--- src/rtl/mips_pkg.sv ---
// Shared op codes and FSM state encoding for the HI/LO multiply/divide unit.
package mips_pkg;

  localparam logic [2:0] MD_MULT  = 3'd0;
  localparam logic [2:0] MD_MULTU = 3'd1;
  localparam logic [2:0] MD_DIV   = 3'd2;
  localparam logic [2:0] MD_DIVU  = 3'd3;
  localparam logic [2:0] MD_MTHI  = 3'd4;
  localparam logic [2:0] MD_MTLO  = 3'd5;

  typedef enum logic [1:0] {
    MD_IDLE = 2'd0,
    MD_RUN  = 2'd1,
    MD_FIX  = 2'd2
  } md_state_t;

endpackage

--- src/rtl/mips_muldiv_unit_step.sv ---
// One radix-2 iteration: shift-add multiply or restoring divide on unsigned magnitudes.
module muldiv_step #(
  parameter int WIDTH = 32
) (
  input  logic             i_div,
  input  logic [WIDTH-1:0] i_acc_hi,
  input  logic [WIDTH-1:0] i_acc_lo,
  input  logic [WIDTH-1:0] i_opb,
  output logic [WIDTH-1:0] o_acc_hi,
  output logic [WIDTH-1:0] o_acc_lo
);

  logic [WIDTH:0] w_sum;
  logic [WIDTH:0] w_rem_sh;
  logic [WIDTH:0] w_diff;

  // Multiply keeps the multiplier in acc_lo and shifts the product in from the top;
  // divide shifts dividend bits out of acc_lo into the partial remainder in acc_hi.
  always_comb begin
    w_sum    = {1'b0, i_acc_hi} + (i_acc_lo[0] ? {1'b0, i_opb} : {(WIDTH+1){1'b0}});
    w_rem_sh = {i_acc_hi, i_acc_lo[WIDTH-1]};
    w_diff   = w_rem_sh - {1'b0, i_opb};
    if (i_div) begin
      if (!w_diff[WIDTH]) begin
        o_acc_hi = w_diff[WIDTH-1:0];
        o_acc_lo = {i_acc_lo[WIDTH-2:0], 1'b1};
      end else begin
        o_acc_hi = w_rem_sh[WIDTH-1:0];
        o_acc_lo = {i_acc_lo[WIDTH-2:0], 1'b0};
      end
    end else begin
      o_acc_hi = w_sum[WIDTH:1];
      o_acc_lo = {w_sum[0], i_acc_lo[WIDTH-1:1]};
    end
  end

endmodule

--- src/rtl/mips_muldiv_unit.sv ---
// Iterative HI/LO multiply/divide unit: WIDTH+1 cycle MULT/MULTU/DIV/DIVU, single-cycle MTHI/MTLO.
module mips_muldiv_unit
  import mips_pkg::*;
#(
  parameter int WIDTH = 32
) (
  input  logic             clk,
  input  logic             rst,
  input  logic             start,
  input  logic [2:0]       op,
  input  logic [WIDTH-1:0] src_a,
  input  logic [WIDTH-1:0] src_b,
  input  logic             flush,
  output logic             busy,
  output logic             done,
  output logic [WIDTH-1:0] hi,
  output logic [WIDTH-1:0] lo
);

  localparam int CNT_W = $clog2(WIDTH) + 1;
  localparam logic [CNT_W-1:0] LAST_STEP = CNT_W'(WIDTH - 1);

  md_state_t          r_state;
  md_state_t          w_next;
  logic [CNT_W-1:0]   r_cnt;
  logic               r_done;
  logic [WIDTH-1:0]   r_hi;
  logic [WIDTH-1:0]   r_lo;
  logic [WIDTH-1:0]   r_acc_hi;
  logic [WIDTH-1:0]   r_acc_lo;
  logic [WIDTH-1:0]   r_opb;
  logic               r_div;
  logic               r_div0;
  logic               r_neg_q;
  logic               r_neg_r;

  logic               w_launch;
  logic               w_is_div;
  logic               w_a_neg;
  logic               w_b_neg;
  logic [WIDTH-1:0]   w_step_hi;
  logic [WIDTH-1:0]   w_step_lo;
  logic [WIDTH-1:0]   w_res_hi;
  logic [WIDTH-1:0]   w_res_lo;

  function automatic logic [WIDTH-1:0] cneg(input logic [WIDTH-1:0] x, input logic n);
    return n ? (~x + 1'b1) : x;
  endfunction

  function automatic logic [2*WIDTH-1:0] cneg2(input logic [2*WIDTH-1:0] x, input logic n);
    return n ? (~x + 1'b1) : x;
  endfunction

  assign w_launch = start && !flush &&
                    (op == MD_MULT || op == MD_MULTU || op == MD_DIV || op == MD_DIVU);
  assign w_is_div = (op == MD_DIV) || (op == MD_DIVU);
  assign w_a_neg  = (op == MD_MULT || op == MD_DIV) && src_a[WIDTH-1];
  assign w_b_neg  = (op == MD_MULT || op == MD_DIV) && src_b[WIDTH-1];

  muldiv_step #(.WIDTH(WIDTH)) u_step (
    .i_div    (r_div),
    .i_acc_hi (r_acc_hi),
    .i_acc_lo (r_acc_lo),
    .i_opb    (r_opb),
    .o_acc_hi (w_step_hi),
    .o_acc_lo (w_step_lo)
  );

  always_ff @(posedge clk or posedge rst) begin
    if (rst) begin
      r_state <= MD_IDLE;
    end else begin
      r_state <= w_next;
    end
  end

  always_comb begin
    w_next = r_state;
    case (r_state)
      MD_IDLE: if (w_launch) w_next = MD_RUN;
      MD_RUN: begin
        if (flush) w_next = MD_IDLE;
        else if (r_cnt == LAST_STEP) w_next = MD_FIX;
      end
      MD_FIX:  w_next = MD_IDLE;
      default: w_next = MD_IDLE;
    endcase
  end

  always_comb begin
    busy = (r_state != MD_IDLE);
  end

  // Signs are reapplied to the unsigned magnitudes; a zero divisor forces an all-ones quotient.
  always_comb begin
    w_res_hi = '0;
    w_res_lo = '0;
    if (r_div) begin
      w_res_lo = r_div0 ? {WIDTH{1'b1}} : cneg(r_acc_lo, r_neg_q);
      w_res_hi = cneg(r_acc_hi, r_neg_r);
    end else begin
      {w_res_hi, w_res_lo} = cneg2({r_acc_hi, r_acc_lo}, r_neg_q);
    end
  end

  always_ff @(posedge clk or posedge rst) begin
    if (rst) begin
      r_cnt  <= '0;
      r_done <= 1'b0;
      r_hi   <= '0;
      r_lo   <= '0;
    end else begin
      r_done <= 1'b0;
      case (r_state)
        MD_IDLE: begin
          r_cnt <= '0;
          if (start && !flush && op == MD_MTHI) r_hi <= src_a;
          if (start && !flush && op == MD_MTLO) r_lo <= src_a;
        end
        MD_RUN:  r_cnt <= r_cnt + 1'b1;
        MD_FIX: begin
          if (!flush) begin
            r_hi   <= w_res_hi;
            r_lo   <= w_res_lo;
            r_done <= 1'b1;
          end
        end
        default: r_cnt <= '0;
      endcase
    end
  end

  // Operand/accumulator registers carry no reset: they are always loaded before use.
  always_ff @(posedge clk) begin
    if (r_state == MD_IDLE && w_launch) begin
      r_div    <= w_is_div;
      r_div0   <= w_is_div && (src_b == '0);
      r_neg_q  <= w_a_neg ^ w_b_neg;
      r_neg_r  <= w_a_neg;
      r_acc_hi <= '0;
      r_acc_lo <= cneg(src_a, w_a_neg);
      r_opb    <= cneg(src_b, w_b_neg);
    end else if (r_state == MD_RUN) begin
      r_acc_hi <= w_step_hi;
      r_acc_lo <= w_step_lo;
    end
  end

  assign done = r_done;
  assign hi   = r_hi;
  assign lo   = r_lo;

endmodule

--- config.mk ---
export PLATFORM = asap7
export DESIGN_NAME = mips_muldiv_unit
export DESIGN_NICKNAME = d
export VERILOG_FILES = /design/src/rtl/mips_pkg.sv /design/src/rtl/mips_muldiv_unit_step.sv /design/src/rtl/mips_muldiv_unit.sv
export SDC_FILE = /design/constraint.sdc
export NUM_CORES = 1
export LEC_CHECK = 0
export ABC_AREA = 1
export ABC_CLOCK_PERIOD_IN_PS = 570
export CAP_MARGIN = 20
export CORE_ASPECT_RATIO = 0.8
export CORE_MARGIN = 0.75
export CORE_UTILIZATION = 30
export CORNER = WC
export DETAILED_ROUTE_END_ITERATION = 16
export DONT_BUFFER_PORTS = 1
export GPL_TIMING_DRIVEN = 0
export SYNTH_ARGS = -nofsm -noshare
export SYNTH_HDL_FRONTEND = slang
export SYNTH_SLANG_ARGS = --single-unit
--- constraint.sdc ---
# times in ps, capacitances in fF
create_clock -name clk -period 570 [get_ports clk]
set_clock_uncertainty 15 [all_clocks]
set_input_delay 28.5 -clock clk [delete_from_list [all_inputs] [get_ports clk]]
set_output_delay 28.5 -clock clk [all_outputs]
set_load 5 [all_outputs]
--- asap7_excerpts/config.mk ---
# Some lines of asap7/config.mk
# The design's config.mk overrides what is set with ?=.
export DONT_USE_CELLS          = *x1p*_ASAP7* *xp*_ASAP7*
export DONT_USE_CELLS          += SDF* ICG*
export IO_PLACER_H             ?= M4
export IO_PLACER_V             ?= M5
export PLACE_DENSITY ?= 0.60
export MIN_ROUTING_LAYER       ?= M2
export MIN_CLK_ROUTING_LAYER   ?= M4
export MAX_ROUTING_LAYER       ?= M7
--- asap7_excerpts/tech.lef ---
# Some lines of asap7/lef/asap7_tech_1x_201209.lef
LAYER M1
  TYPE ROUTING ;
  DIRECTION VERTICAL ;
  PITCH 0.036 ;
  WIDTH 0.018 ;
END M1
LAYER M2
  TYPE ROUTING ;
  DIRECTION HORIZONTAL ;
  WIDTH 0.018 ;
  PITCH 0.045 0.036 ;
END M2
LAYER M3
  TYPE ROUTING ;
  DIRECTION VERTICAL ;
  PITCH 0.036 ;
  WIDTH 0.018 ;
END M3
LAYER M4
  TYPE ROUTING ;
  DIRECTION HORIZONTAL ;
  PITCH 0.048 ;
  WIDTH 0.024 ;
END M4
LAYER M5
  TYPE ROUTING ;
  DIRECTION VERTICAL ;
  PITCH 0.048 ;
  WIDTH 0.024 ;
END M5
LAYER M6
  TYPE ROUTING ;
  DIRECTION HORIZONTAL ;
  PITCH 0.064 ;
  WIDTH 0.032 ;
END M6
LAYER M7
  TYPE ROUTING ;
  DIRECTION VERTICAL ;
  PITCH 0.064 ;
  WIDTH 0.032 ;
  TYPE ROUTING ;
  DIRECTION VERTICAL ;
END M7
# Some lines of asap7/lef/asap7sc7p5t_28_R_1x_220121a.lef
SITE asap7sc7p5t
  CLASS CORE ;
  SIZE 0.054 BY 0.270 ;
END asap7sc7p5t
--- asap7_excerpts/setRC.tcl ---
# Some lines of asap7/setRC.tcl
# kohm/um and fF/um, for estimates until the routed wires are extracted.
set_layer_rc -layer M2 -resistance 4.62311E-02 -capacitance 1.84542E-01
set_layer_rc -layer M3 -resistance 3.63251E-02 -capacitance 1.53955E-01
set_layer_rc -layer M4 -resistance 2.03083E-02 -capacitance 1.89434E-01
set_layer_rc -layer M5 -resistance 1.93005E-02 -capacitance 1.71593E-01
set_layer_rc -layer M6 -resistance 1.18619E-02 -capacitance 1.76146E-01
set_layer_rc -layer M7 -resistance 1.25311E-02 -capacitance 1.47030E-01
set_wire_rc -signal -resistance 3.23151E-02 -capacitance 1.73323E-01
set_wire_rc -clock -resistance 5.13971E-02 -capacitance 1.44549E-01
--- asap7_excerpts/cells.lib ---
/* Excerpt of the cell library that the flow read, with its values unchanged. Cells: for some kinds
   of gate, the type with the most instances after synthesis (run 1). Some cells of the worst setup
   path after synthesis (run 1) are included. Delay tables are given for some arcs of that path.
   Where several tables fit an arc's edges, the slowest sets its delay; tables that set no delay on
   this path are left out. Units and nominal conditions, the same in each file, are given once.
   Everything else is left out. */
/* asap7/lib/NLDM/asap7sc7p5t_AO_RVT_SS_nldm_211120.lib.gz */
library (asap7sc7p5t_AO_RVT_SS_nldm_211120) {
  delay_model : table_lookup;
  capacitive_load_unit (1,ff);
  leakage_power_unit : "1pW";
  time_unit : "1ps";
  voltage_unit : "1V";
  input_threshold_pct_fall : 50;
  input_threshold_pct_rise : 50;
  nom_temperature : 100;
  nom_voltage : 0.63;
  output_threshold_pct_fall : 50;
  output_threshold_pct_rise : 50;
  slew_lower_threshold_pct_fall : 10;
  slew_lower_threshold_pct_rise : 10;
  slew_upper_threshold_pct_fall : 90;
  slew_upper_threshold_pct_rise : 90;
  operating_conditions (PVT_0P63V_100C) {
    process : 1;
    temperature : 100;
    voltage : 0.63;
  }
  lu_table_template (delay_template_7x7_x1) {
    variable_1 : input_net_transition;
    variable_2 : total_output_net_capacitance;
  }
  cell (AOI21x1_ASAP7_75t_R) {
    area : 0.11664;
    leakage_power () {
      value : 1808.77;
    }
    pin (Y) {
      direction : output;
      function : "(!A1 * !B) + (!A2 * !B)";
      timing () {
        related_pin : "A2";
        timing_sense : negative_unate;
        timing_type : combinational;
        cell_rise (delay_template_7x7_x1) {
          index_1 ("5, 10, 20, 40, 80, 160, 320");
          index_2 ("0.36, 0.72, 1.44, 2.88, 5.76, 11.52, 23.04");
          values ( \
            "12.5109, 14.838, 19.4455, 28.5967, 46.8341, 83.2848, 156.095", \
            "13.9075, 16.2542, 20.8773, 30.0598, 48.3105, 84.7338, 157.555", \
            "16.424, 18.8221, 23.4439, 32.6812, 50.951, 87.3792, 160.26", \
            "19.9613, 22.8421, 28.1972, 37.7186, 55.9967, 92.5412, 165.263", \
            "24.6821, 28.2825, 34.9589, 46.445, 66.3129, 102.806, 175.137", \
            "30.551, 35.4307, 43.721, 58.2718, 82.5245, 122.307, 196.061", \
            "38.846, 44.9548, 55.9164, 74.4732, 104.993, 154.73, 236.706" \
          );
        }
      }
    }
    pin (A1) {
      direction : input;
      capacitance : 1.02945;
    }
    pin (A2) {
      direction : input;
      capacitance : 0.885352;
    }
    pin (B) {
      direction : input;
      capacitance : 1.06635;
    }
  }
}
/* asap7/lib/NLDM/asap7sc7p5t_INVBUF_RVT_SS_nldm_220122.lib.gz */
library (asap7sc7p5t_INVBUF_RVT_SS_nldm_211120) {
  cell (INVx1_ASAP7_75t_R) {
    area : 0.04374;
    leakage_power () {
      value : 707.158;
    }
    pin (Y) {
      direction : output;
      function : "!A";
    }
    pin (A) {
      direction : input;
      capacitance : 0.578766;
    }
  }
}
/* asap7/lib/NLDM/asap7sc7p5t_OA_RVT_SS_nldm_211120.lib.gz */
library (asap7sc7p5t_OA_RVT_SS_nldm_211120) {
  lu_table_template (delay_template_7x7_x1) {
    variable_1 : input_net_transition;
    variable_2 : total_output_net_capacitance;
  }
  cell (OAI21x1_ASAP7_75t_R) {
    area : 0.11664;
    leakage_power () {
      value : 1909.21;
    }
    pin (Y) {
      direction : output;
      function : "(!A1 * !A2) + (!B)";
      timing () {
        related_pin : "B";
        timing_sense : negative_unate;
        timing_type : combinational;
        when : "(!A1 * A2)";
        cell_fall (delay_template_7x7_x1) {
          index_1 ("5, 10, 20, 40, 80, 160, 320");
          index_2 ("0.72, 1.44, 2.88, 5.76, 11.52, 23.04, 46.08");
          values ( \
            "11.4153, 14.6976, 21.1678, 33.7366, 58.9104, 109.034, 209.31", \
            "12.956, 16.2643, 22.6897, 35.372, 60.4675, 110.628, 210.918", \
            "16.2831, 19.6217, 26.0018, 38.6751, 63.8983, 114.026, 214.193", \
            "21.2404, 25.5968, 32.918, 45.6785, 70.674, 120.624, 220.797", \
            "27.8851, 33.9448, 43.7124, 59.3138, 84.8061, 134.846, 234.697", \
            "37.1255, 45.199, 58.4517, 79.5789, 112.051, 162.29, 262.003", \
            "50.0386, 60.8046, 78.3693, 106.97, 150.131, 216.462, 319.775" \
          );
        }
      }
    }
    pin (A1) {
      direction : input;
      capacitance : 1.02824;
    }
    pin (A2) {
      direction : input;
      capacitance : 0.874367;
    }
    pin (B) {
      direction : input;
      capacitance : 1.16756;
    }
  }
}
/* asap7/lib/NLDM/asap7sc7p5t_SIMPLE_RVT_SS_nldm_211120.lib.gz */
library (asap7sc7p5t_SIMPLE_RVT_SS_nldm_211120) {
  lu_table_template (delay_template_7x7_x1) {
    variable_1 : input_net_transition;
    variable_2 : total_output_net_capacitance;
  }
  cell (NAND2x1_ASAP7_75t_R) {
    area : 0.08748;
    leakage_power () {
      value : 1019.9;
    }
    pin (Y) {
      direction : output;
      function : "(!A) + (!B)";
    }
    pin (A) {
      direction : input;
      capacitance : 0.924899;
    }
    pin (B) {
      direction : input;
      capacitance : 0.924444;
    }
  }
  cell (NAND2x2_ASAP7_75t_R) {
    area : 0.1458;
    pin (Y) {
      direction : output;
      function : "(!A) + (!B)";
      timing () {
        related_pin : "A";
        timing_sense : negative_unate;
        timing_type : combinational;
        cell_rise (delay_template_7x7_x1) {
          index_1 ("5, 10, 20, 40, 80, 160, 320");
          index_2 ("1.44, 2.88, 5.76, 11.52, 23.04, 46.08, 92.16");
          values ( \
            "14.9788, 19.7408, 29.1277, 47.7103, 84.7072, 158.603, 306.278", \
            "16.5753, 21.4107, 30.8339, 49.3791, 86.3602, 160.253, 307.951", \
            "20.1572, 24.9434, 34.3372, 53.0471, 89.985, 163.855, 311.448", \
            "26.9107, 32.4294, 42.0363, 60.6491, 97.5008, 171.612, 319.225", \
            "36.1558, 43.7543, 56.1302, 75.4847, 112.696, 186.399, 333.479", \
            "49.1824, 59.5327, 76.3554, 102.763, 143.117, 216.346, 364.073", \
            "67.3829, 81.1114, 104.489, 140.432, 195.75, 278.498, 424.51" \
          );
        }
      }
    }
    pin (A) {
      direction : input;
      capacitance : 1.79122;
    }
    pin (B) {
      direction : input;
      capacitance : 1.91095;
    }
  }
  cell (NOR2x1_ASAP7_75t_R) {
    area : 0.08748;
    leakage_power () {
      value : 1352.53;
    }
    pin (Y) {
      direction : output;
      function : "(!A * !B)";
    }
    pin (A) {
      direction : input;
      capacitance : 0.940205;
    }
    pin (B) {
      direction : input;
      capacitance : 0.955654;
    }
  }
}
======== Cells and area after synthesis (run 1), for the excerpt's cell types ========
instances and area
  library cell                   number  area of all instances (um2)
  INVx1                          381     16.665
  NAND2x1                        304     26.594
  NOR2x1                         300     26.244
  AOI21x1                        297     34.642
  OAI21x1                        195     22.745
  NAND2x2                        14      2.041
  types not in the excerpt (37)  1274    174.041
  total                          2765    302.972

======== Worst setup path after synthesis (run 1), arc by arc ========
Ideal clock, no wire load.
launch
  path kind ............................... reg-to-reg
  clock arrival at the launching flip-flop .. 0.0 ps
arc by arc
  library cell  pins       transitions   slew at the input (ps)  fanout  output load (fF)  cell delay (ps)
  DFFHQNx1      CLK -> QN  rise -> rise  0.0                     4       3.31              90.4
  INVx1         A -> Y     rise -> fall  64.5                    3       2.43              36.1
  NAND2x1       B -> Y     fall -> rise  39.0                    1       0.58              21.6
  INVx1         A -> Y     rise -> fall  27.6                    1       1.40              19.4
  FAx1          CI -> CON  fall -> rise  20.6                    3       2.65              57.4
  INVx1         A -> Y     rise -> fall  107.6                   1       0.94              30.0
  NOR2x1        A -> Y     fall -> rise  33.0                    1       0.87              22.1
  OAI21x1       A2 -> Y    rise -> fall  22.8                    2       1.74              20.2
  OAI21x1       A2 -> Y    fall -> rise  26.6                    4       3.61              39.1
  NAND2x1       B -> Y     rise -> fall  63.2                    1       0.88              21.9
  AOI21x1       A2 -> Y    fall -> rise  24.8                    2       1.75              26.6
  OAI21x1       A2 -> Y    rise -> fall  37.2                    4       3.24              30.6
  NAND2x2       A -> Y     fall -> rise  52.7                    8       8.56              55.7
  BUFx12f       A -> Y     rise -> rise  76.7                    10      9.29              43.8
  AOI21x1       B -> Y     rise -> fall  20.7                    1       0.87              15.1
  OAI21x1       A2 -> Y    fall -> rise  20.7                    1       1.17              22.0
  OAI21x1       B -> Y     rise -> fall  32.2                    1       0.52              18.2
at the end point
  arrival ................................. 569.9 ps
  required time ........................... 544.1 ps
  setup slack ............................. -25.8 ps

==> impl_metrics.json, run 1 <==
{
  "dpl.hpwl_mm": 8.54,
  "fp.dieW_um": 37.0,
  "finalSetupTns_ps": -1824,
  "cts_tree": "done",
  "critPathKind": "register to register",
  "die_h_um": 29.9,
  "root_buffer": "BUFx8",
  "period_share": 1.12,
  "grt_pass1_wl_mm": 14.6,
  "cts_max_path_buffers": 2,
  "grtUsagem4": 0.0565,
  "worst_pin_slew_ps": 184,
  "r2r-end": "r_acc_hi[10]$_SDFFE_PP0P_",
  "cp.required_ps": 669,
  "synth_cell_types": 43,
  "viasPerCell": 7.73,
  "reg2reg_slack_ps": -67,
  "synth_area_um2": 303,
  "pin_count": 137,
  "hold_depth": 6,
  "ant_nets": 0,
  "cts.htree.levels": 4,
  "via_count": 26715,
  "busiest_layer": "M2",
  "finalSetupViolCount": 34,
  "peakVddDrop_mv": 4.16,
  "leakagePower_nw": 3830,
  "grt_pass1_vias": 22458,
  "status": "finished with violations",
  "max_cap_viol_count": 0,
  "violations": "setup timing",
  "critPathCaptureType": "register",
  "drt_iter0_drc": 430,
  "grt_max_degree": 35,
  "wirelength_mm": 10.5,
  "slew_headroom": 0.426,
  "worst_r2r_path_depth": 16,
  "clkSlewWorstSetupHoldPaths_ps": 22,
  "crit_fanout": 5,
  "yosys_warnings": 1,
  "avgSynthCellArea_um2": 0.110,
  "crit_arrival_ps": 737,
  "hold_end": "r_opb[20]$_DFFE_PP_",
  "fin_hold_ws_ps": 6.95,
  "holdCritPathClass": "primary input to register",
  "drv_slew": 0,
  "final_nets": 3254,
  "ys_seq_elements": 173,
  "placed_cells": 3102,
  "clock_latency_ps": 128,
  "antennaDiodeCount": 0,
  "fmax_mhz": 1570,
  "finalCriticalPeriod_ps": 637,
  "async_flop_share": 0.422,
  "area_delta_synth_final_pct": 14.9,
  "power_density_nw_per_um2": 8820,
  "grt_setup_unrepaired": "true",
  "wl_per_cell_um": 3.05,
  "grt_util_m2": 0.289,
  "drc": 0,
  "firstDrtPassIters": 4,
  "m3_usage": 0.195,
  "ys.flop_type": "DFFHQNx1",
  "coreArea_um2": 1010,
  "die_area_um2": 1110,
  "hold_viol": 0,
  "grt.total_usage": 0.113,
  "place_ws_ps": -127,
  "r2r-start": "r_opb[0]$_DFFE_PP_",
  "gp_congestion": 0.636,
  "rows": 105,
  "min-delay-start": "src_b[18]",
  "initial_utilization": 0.301,
  "yosysSeqAreaShare": 0.188,
  "clock_sinks": 173,
  "numCtsBuffers": 17,
  "start_kind": "register",
  "layout_setup_ws_ps": -67.5,
  "instances_no_fill": 3457,
  "portBuffers": 0,
  "synth_cells": 2765,
  "drive_gt1_frac": 0.317,
  "grt-ovfl-total": 0
}
## per-layer routing
layer | vias up | wire length (um)
M6 | 0 | 14
M4 | 184 | 1780
M2 | 14613 | 4200
M1 | 9717 | -
M5 | 14 | 147
M7 | - | 0
M3 | 2187 | 4410
## cell usage after synthesis (all sizes together) (2+ instances only)
cell / count / share of area
OR4: 2 / 0.00067
AND4: 24 / 0.0081
FA: 2 / 0.0013
OA21: 141 / 0.047
BUF: 155 / 0.046
NAND2: 318 / 0.095
OR3: 32 / 0.0092
OAI21: 195 / 0.075
AO21: 215 / 0.062
AO32: 16 / 0.0062
MAJ: 2 / 0.00087
AND2: 95 / 0.027
DFFASRHQN: 73 / 0.091
XOR2: 129 / 0.068
XNOR2: 37 / 0.020
NOR2: 310 / 0.091
OA22: 8 / 0.0038
NAND3: 19 / 0.010
NOR3: 12 / 0.0064
AOI22: 35 / 0.017
AND5: 3 / 0.0012
OR2: 26 / 0.0075
DFFHQN: 100 / 0.096
AND3: 105 / 0.030
AO221: 2 / 0.00096
AOI21: 297 / 0.11
INV: 406 / 0.060
## registers in the layout, summed over array words and instances (netlist names)
| signal | flops |
|---|---|
| done | 1 |
| hi | 32 |
| lo | 32 |
| r_acc_hi | 32 |
| r_acc_lo | 32 |
| r_cnt | 6 |
| r_div | 1 |
| r_div0 | 1 |
| r_neg_q | 1 |
| r_neg_r | 1 |
| r_opb | 32 |
| r_state | 2 |
## repair_timing
item | CTS | global route
endpoints found under the hold margin | 207 | 0
pin swaps | 24 | 13
gates cloned | 1 | 1
endpoints found under the setup margin | 84 | 67
gates resized for setup | 27 | 13
hold buffers | 289 | 0
setup buffers | 24 | 9
## layout by cell type (no fill, tap or decap), types with 29 or more instances in the layout
| cell type | Yosys | layout |
|---|---|---|
| OAI21x1 | 195 | 195 |
| DFFHQNx1 | 100 | 97 |
| INVx1 | 381 | 374 |
| TIEHIx1 | 1 | 73 |
| AO21x1 | 215 | 215 |
| DFFASRHQNx1 | 73 | 73 |
| BUFx3 | 21 | 30 |
| AND3x1 | 105 | 105 |
| OR3x1 | 32 | 32 |
| AOI22x1 | 35 | 35 |
| OA21x2 | 141 | 141 |
| NOR2x1 | 300 | 296 |
| XOR2x2 | 129 | 129 |
| AND2x2 | 95 | 94 |
| XNOR2x2 | 29 | 29 |
| BUFx2 | 102 | 411 |
| AOI21x1 | 297 | 297 |
| NAND2x1 | 304 | 296 |
## per-stage QoR
step            util  cell area, um2  power, mW
2_1_floorplan      -             306       2.31
3_5_place_dp   0.313             315       2.61
6_report       0.346             348       3.07
3_3_place_gp   0.312             314       2.61
5_1_grt        0.346             348       3.16
4_1_cts        0.345             347       3.02
## power breakdown
part / switching [mW] / internal [mW]
Sequential: 0.0825 / 0.413
Clock: 0.137 / 0.191
Combinational: 1.36 / 0.876
Total: 1.58 / 1.48
## cell type report
type,instances,area (um2)
fillers,4972,658
multi-input cells,2030,215
flip-flops and latches,173,56.9
repair buffers,326,24.5
inverters,406,18.3
plain buffers,154,14.1
well taps,263,7.67
clock buffers,22,6.17
tie cells,73,3.19
clock inverters,10,2.16
## worst max-delay path by stage
stage                       start  slack [ps]                        end  depth (start not counted)
2_1_floorplan  r_opb[0]$_DFFE_PP_         -18  r_acc_hi[31]$_SDFFE_PP0P_                         16
3_3_place_gp   r_opb[0]$_DFFE_PP_        -128  r_acc_hi[26]$_SDFFE_PP0P_                         16
3_5_place_dp   r_opb[0]$_DFFE_PP_        -127  r_acc_hi[26]$_SDFFE_PP0P_                         16
4_1_cts        r_opb[0]$_DFFE_PP_         -45  r_acc_hi[20]$_SDFFE_PP0P_                         16
5_1_grt        r_opb[0]$_DFFE_PP_         -76  r_acc_hi[10]$_SDFFE_PP0P_                         16
6_report       r_opb[0]$_DFFE_PP_         -67  r_acc_hi[10]$_SDFFE_PP0P_                         16
## worst max-delay path: stages, from the launching register on
cell and delay (ps):
DFFHQNx1 92, INVx2 24, NAND2x2 19, INVx2 13
FAx1 58, INVx1 31, NOR2x1 25, OAI21x1 26
OAI21x1 42, NAND2x1 26, AOI21x1 29, OAI21x1 33
NAND2x2 52, BUFx6f 47, NOR2x2 31, NAND2x1 31
AOI21x1 20
## cell families after synthesis
| family | Yosys count | synth area share |
|---|---|---|
| and+or+nand+nor | 947 | 0.287 |
| adders and majority gates | 4 | 0.00221 |
| other | 1 | 0.000144 |
| AOI/OAI and AO/OA | 913 | 0.329 |
| buffers and inverters | 561 | 0.106 |
| DFF | 173 | 0.188 |
| xor gates and xnor gates | 166 | 0.0883 |
(Power assumes the default switching activity.)
==> inputs of run 2 (changes only) <==
--- a/config.mk
+++ b/config.mk
@@ -7,14 +7,14 @@
 export LEC_CHECK = 0
 export ABC_AREA = 1
 export ABC_CLOCK_PERIOD_IN_PS = 570
-export CAP_MARGIN = 20
 export CORE_ASPECT_RATIO = 0.8
 export CORE_MARGIN = 0.75
-export CORE_UTILIZATION = 30
+export CORE_UTILIZATION = 59
 export CORNER = WC
 export DETAILED_ROUTE_END_ITERATION = 16
 export DONT_BUFFER_PORTS = 1
 export GPL_TIMING_DRIVEN = 0
+export PLACE_DENSITY = 0.8
 export SYNTH_ARGS = -nofsm -noshare
 export SYNTH_HDL_FRONTEND = slang
 export SYNTH_SLANG_ARGS = --single-unit
==> constraint.sdc (replaced) <==
# times in ps, capacitances in fF
create_clock -name clk -period 570 [get_ports clk]
set_clock_uncertainty 15 [all_clocks]
set_input_delay 114 -clock clk [delete_from_list [all_inputs] [get_ports clk]]
set_output_delay 114 -clock clk [all_outputs]
set_load 5 [all_outputs]
==> impl_metrics.json, run 2 (synthesis gave the netlist of run 1 again) <==
{
  "power_density_nw_per_um2": 9340,
  "critPathCaptureType": "register",
  "hold_viol": 0,
  "holdCritPathClass": "primary input to register",
  "clock_latency_ps": 138,
  "dpl.hpwl_mm": 7.66,
  "ant_nets": 0,
  "grt_pass1_wl_mm": 13.5,
  "finalSetupTns_ps": -1471,
  "gp_congestion": 0.692,
  "cts.htree.levels": 4,
  "drt_iter0_drc": 668,
  "numCtsBuffers": 17,
  "final_nets": 3024,
  "grt.total_usage": 0.190,
  "placed_cells": 3025,
  "final_cell_mix": "371 x INVx1, 297 x AOI21x1, 292 x NAND2x1, 292 x NOR2x1, 215 x AO21x1",
  "cts_tree": "done",
  "grt-ovfl-total": 0,
  "root_buffer": "BUFx8",
  "clock_sinks": 173,
  "slew_headroom": 0.452,
  "pin_count": 137,
  "drive_gt1_frac": 0.271,
  "fp.dieW_um": 26.8,
  "via_count": 26307,
  "die_h_um": 21.8,
  "peakVddDrop_mv": 4.14,
  "fill_cells": 2688,
  "finalCriticalPeriod_ps": 628,
  "critPathKind": "register to register",
  "coreArea_um2": 506,
  "worst_pin_slew_ps": 175,
  "die_area_um2": 584,
  "final_common_cell": "INVx1",
  "start_kind": "register",
  "violations": "setup timing",
  "cts_max_path_buffers": 2,
  "p_total_mw": 3.08,
  "crit_arrival_ps": 700,
  "crit_fanout": 3,
  "firstDrtPassIters": 4,
  "grt_setup_unrepaired": "true",
  "area_delta_synth_final_pct": 8.87,
  "cp.required_ps": 643,
  "grt_max_degree": 30,
  "finalSetupViolCount": 38,
  "worst-path-buf-inv": 5,
  "portBuffers": 0,
  "grt_pass1_vias": 22733,
  "path_common_cell": "AOI21x1",
  "wl_per_cell_um": 3.00,
  "period_share": 1.10,
  "leakagePower_nw": 3630,
  "critPathMaxStageDelay_ps": 92,
  "antennaDiodeCount": 0,
  "rows": 74,
  "wirelength_mm": 9.45,
  "clkSlewWorstSetupHoldPaths_ps": 22,
  "max_cap_viol_count": 0,
  "fmax_mhz": 1590,
  "initial_utilization": 0.599,
  "drv_slew": 0,
  "layout_setup_ws_ps": -57.8,
  "viasPerCell": 8.35,
  "path_cells": "INVx2 -> NAND2x2 -> INVx2 -> FAx1 -> INVx1 -> NOR2x1 -> OAI21x1 -> BUFx2 -> OAI21x1 -> NAND2x1 -> AOI21x1 -> INVx1 -> AOI21x1 -> NOR2x1 -> NAND2x1 -> AOI21x1 -> AOI21x1",
  "drc": 0,
  "instances_no_fill": 3150,
  "crit_family": "compound AO/OA/AOI/OAI gates",
  "status": "finished with violations",
  "slowest_stage": "DFFHQNx1"
}
-- run 2: changes by cell type in the layout (fill, tap and decap cells not counted), moves of 5 or more --
cell / delta
DFFHQNx2: +5
DFFHQNx1: -5
BUFx2: -239
BUFx6f: +6
-- run 2: power breakdown --
group	leakage (nW)	internal, mW	switching (mW)
Combinational	2960	0.873	1.36
Clock	169	0.226	0.128
Sequential	506	0.413	0.0792
-- run 2: through the flow --
step	utilization	cell area, um2	setup WS [ps]	hold slack (ps)
final	0.652	330	-57.8	1.54
after global routing	0.652	330	-67.8	0.430
after CTS	0.646	327	-24.1	1.03
after detailed placement	0.618	312	-109	68.6
after global placement	0.616	312	-100	68.4
after floorplan	-	306	-18.1	65.2
-- run 2: layout make-up --
type | instances | area, um2 | share of cell area
Buffer | 155 | 14.3 | 0.0434
Timing Repair Buffer | 95 | 7.99 | 0.0242
Clock inverter | 4 | 0.612 | 0.00186
Inverter | 406 | 18.3 | 0.0556
Tie cell | 73 | 3.19 | 0.00968
Tap cell | 186 | 5.42 | 0.0164
Sequential cell | 173 | 56.9 | 0.173
Multi-Input combinational cell | 2030 | 215 | 0.653
Clock buffer | 28 | 7.55 | 0.0229
-- run 2: layer usage --
layer	vias to the layer above	global-route usage	wire length [um]
M7	-	0	0
M6	0	0.0130	104
M5	61	0.0314	228
M4	329	0.131	2180
M3	2874	0.340	4060
M2	13786	0.429	2890
M1	9257	-	-
-- run 2: timing repair --
item,4_1_cts,5_1_grt
endpoints found under the setup margin,83,75
setup buffers,38,24
cloned,3,0
hold endpoints to repair,42,4
gates resized for setup,45,16
pin swaps,40,17
hold buffers,24,4
-- run 2: worst paths after layout --
check / start / to / slack, ps / cells past startpoint
max: r_opb[0]$_DFFE_PP_ / r_acc_hi[30]$_SDFFE_PP0P_ / -58 / 17
min: src_a[7] / r_acc_lo[7]$_DFFE_PP_ / 2 / 3
max reg2reg: r_opb[0]$_DFFE_PP_ / r_acc_hi[30]$_SDFFE_PP0P_ / -58 / 17
min reg2reg: lo[14]$_DFFE_PP0P_ / lo[14]$_DFFE_PP0P_ / 69 / 1
max in group asynchronous: rst / hi[4]$_DFFE_PP0P_ / 442 / 4
min in group asynchronous: rst / hi[12]$_DFFE_PP0P_ / 11 / 3
-- run 2: worst min-delay path: cells and delay by family --
family | cells | cell delay (ps)
compound gates | 1 | 14
buf+inv | 1 | 17
simple gates | 1 | 25
==> inputs of run 3 (changes only) <==
--- a/config.mk
+++ b/config.mk
@@ -9,12 +9,13 @@
 export ABC_CLOCK_PERIOD_IN_PS = 570
 export CORE_ASPECT_RATIO = 0.8
 export CORE_MARGIN = 0.75
-export CORE_UTILIZATION = 59
+export CORE_UTILIZATION = 56
 export CORNER = WC
 export DETAILED_ROUTE_END_ITERATION = 16
 export DONT_BUFFER_PORTS = 1
 export GPL_TIMING_DRIVEN = 0
-export PLACE_DENSITY = 0.8
+export PLACE_DENSITY = 0.77
+export SKIP_LAST_GASP = 1
 export SYNTH_ARGS = -nofsm -noshare
 export SYNTH_HDL_FRONTEND = slang
 export SYNTH_SLANG_ARGS = --single-unit
==> impl_metrics.json, run 3 (synthesis gave the netlist of run 1 again) <==
{
  "final_nets": 3013,
  "die_h_um": 22.3,
  "postLayoutCoreUtil": 0.616,
  "p_total_mw": 3.03,
  "hold_viol": 0,
  "wl_m3_mm": 3.98,
  "finalCriticalPeriod_ps": 613,
  "critPathKind": "register to register",
  "power_density_nw_per_um2": 9240,
  "r2r-start": "r_opb[0]$_DFFE_PP_",
  "fp.dieW_um": 27.5,
  "area_delta_synth_final_pct": 8.33,
  "design_area_um2": 328,
  "numCtsBuffers": 17,
  "grt.total_usage": 0.183,
  "final_common_cell": "INVx1",
  "drv_slew": 0,
  "drt_iter0_drc": 511,
  "wl_per_cell_um": 3.01,
  "rows": 76,
  "root_buffer": "BUFx8",
  "instances_no_fill": 3144,
  "cts.htree.levels": 4,
  "clkSlewWorstSetupHoldPaths_ps": 20,
  "min-delay-start": "src_b[31]",
  "layout_setup_ws_ps": -42.6,
  "firstDrtPassIters": 6,
  "wl_m4_mm": 2.16,
  "grt_setup_unrepaired": "true",
  "cts_max_path_buffers": 2,
  "antennaDiodeCount": 0,
  "grt_pass1_wl_mm": 13.6,
  "clock_sinks": 173,
  "grt-ovfl-total": 0,
  "ant_nets": 0,
  "critPathCaptureType": "register",
  "clock_latency_ps": 125,
  "max_cap_viol_count": 0,
  "placed_cell_area_um2": 313,
  "period_share": 1.07,
  "hold_depth": 3,
  "cp-startpoint": "r_opb[0]$_DFFE_PP_",
  "place_ws_ps": -106,
  "status": "finished with violations",
  "violations": "setup timing",
  "drive_gt1_frac": 0.264,
  "cts_tree": "done",
  "via_count": 26047,
  "leakagePower_nw": 3600,
  "peakVddDrop_mv": 4.43,
  "die_area_um2": 613,
  "placed_cells": 3030,
  "cp.required_ps": 666,
  "grt_max_degree": 30,
  "pin_count": 137,
  "wl_m2_mm": 3.06,
  "holdCritPathClass": "primary input to register",
  "initial_utilization": 0.568,
  "drc": 0,
  "slew_headroom": 0.476,
  "worst_r2r_path_depth": 16,
  "worst_pin_slew_ps": 168,
  "reg2reg_slack_ps": -43,
  "finalSetupViolCount": 33,
  "dpl.hpwl_mm": 7.68,
  "grt_pass1_vias": 22578,
  "coreArea_um2": 533,
  "fmax_mhz": 1630,
  "crit_arrival_ps": 709,
  "final_cell_mix": "373 x INVx1, 299 x NAND2x1, 297 x AOI21x1",
  "viasPerCell": 8.28,
  "gp_congestion": 0.695,
  "wirelength_mm": 9.46,
  "portBuffers": 0,
  "start_kind": "register",
  "crit_fanout": 7
}
run 3: cell count changes in the layout (fill, tap and decap cells not counted), sizes merged:
cell | before | now
BUF | 278 | 263
CKINVDC | 1 | 2
INV | 409 | 412
run 3: through the flow:
stage,hold slack (ps),setup TNS [ps]
5_1_grt,2.01,-1596
2_1_floorplan,65.2,-220
6_report,7.40,-1128
3_3_place_gp,67.9,-4188
3_5_place_dp,68.0,-4729
4_1_cts,0.812,-664
run 3: path summary, 6_finish.rpt:
path                                             endpoint
max in group asynchronous               hi[0]$_DFFE_PP0P_
min in group asynchronous              hi[13]$_DFFE_PP0P_
worst min register to register         lo[31]$_DFFE_PP0P_
worst max-delay path            r_acc_hi[11]$_SDFFE_PP0P_
worst min-delay path                  r_opb[31]$_DFFE_PP_
worst max register to register  r_acc_hi[11]$_SDFFE_PP0P_
run 3: power breakdown:
part | leakage, nW | internal [mW] | switching (mW) | total [mW]
Clock | 156 | 0.198 | 0.132 | 0.331
Combinational | 2940 | 0.861 | 1.34 | 2.21
Sequential | 506 | 0.414 | 0.0792 | 0.493
Total | 3600 | 1.47 | 1.56 | 3.03
run 3: worst max-delay path, stage by stage (launching register included):
cell	delay (ps)
DFFHQNx1	94
INVx2	20
NAND2x1	17
INVx1	18
FAx1	64
INVx1	31
NOR2x1	23
OAI21x1	23
OAI21x1	35
NAND2x1	22
AOI21x1	25
OAI21x1	27
NAND2x2	57
BUFx6f	49
NOR2x2	28
NAND2x1	34
AOI21x1	17
run 3: per-layer routing:
metal  up-vias  track usage  part of all wire
M2       13737        0.426              0.32
M3        2768        0.319              0.42
M1        9234            -                 -
M4         279        0.123              0.23
M7           -            0                 0
M5          29       0.0311             0.022
M6           0      0.00827            0.0052
run 3: layout make-up:
cell class | count | area, um2
Buffer | 155 | 14.3
Clock buffer | 24 | 6.55
Clock inverter | 8 | 1.24
Fill cell | 2848 | 205
Inverter | 406 | 18.3
Multi-Input combinational cell | 2030 | 215
Sequential cell | 173 | 56.9
Tap cell | 191 | 5.57
Tie cell | 73 | 3.19
Timing Repair Buffer | 84 | 7.16
run 3: what timing repair did:
action / in CTS / in global routing
hold buffers: 25 / 0
endpoints found under the hold margin: 45 / 0
setup endpoints to repair: 83 / 83
gates cloned: 3 / 0
pin swaps: 49 / 21
gates resized for setup: 35 / 10
setup buffers: 43 / 11
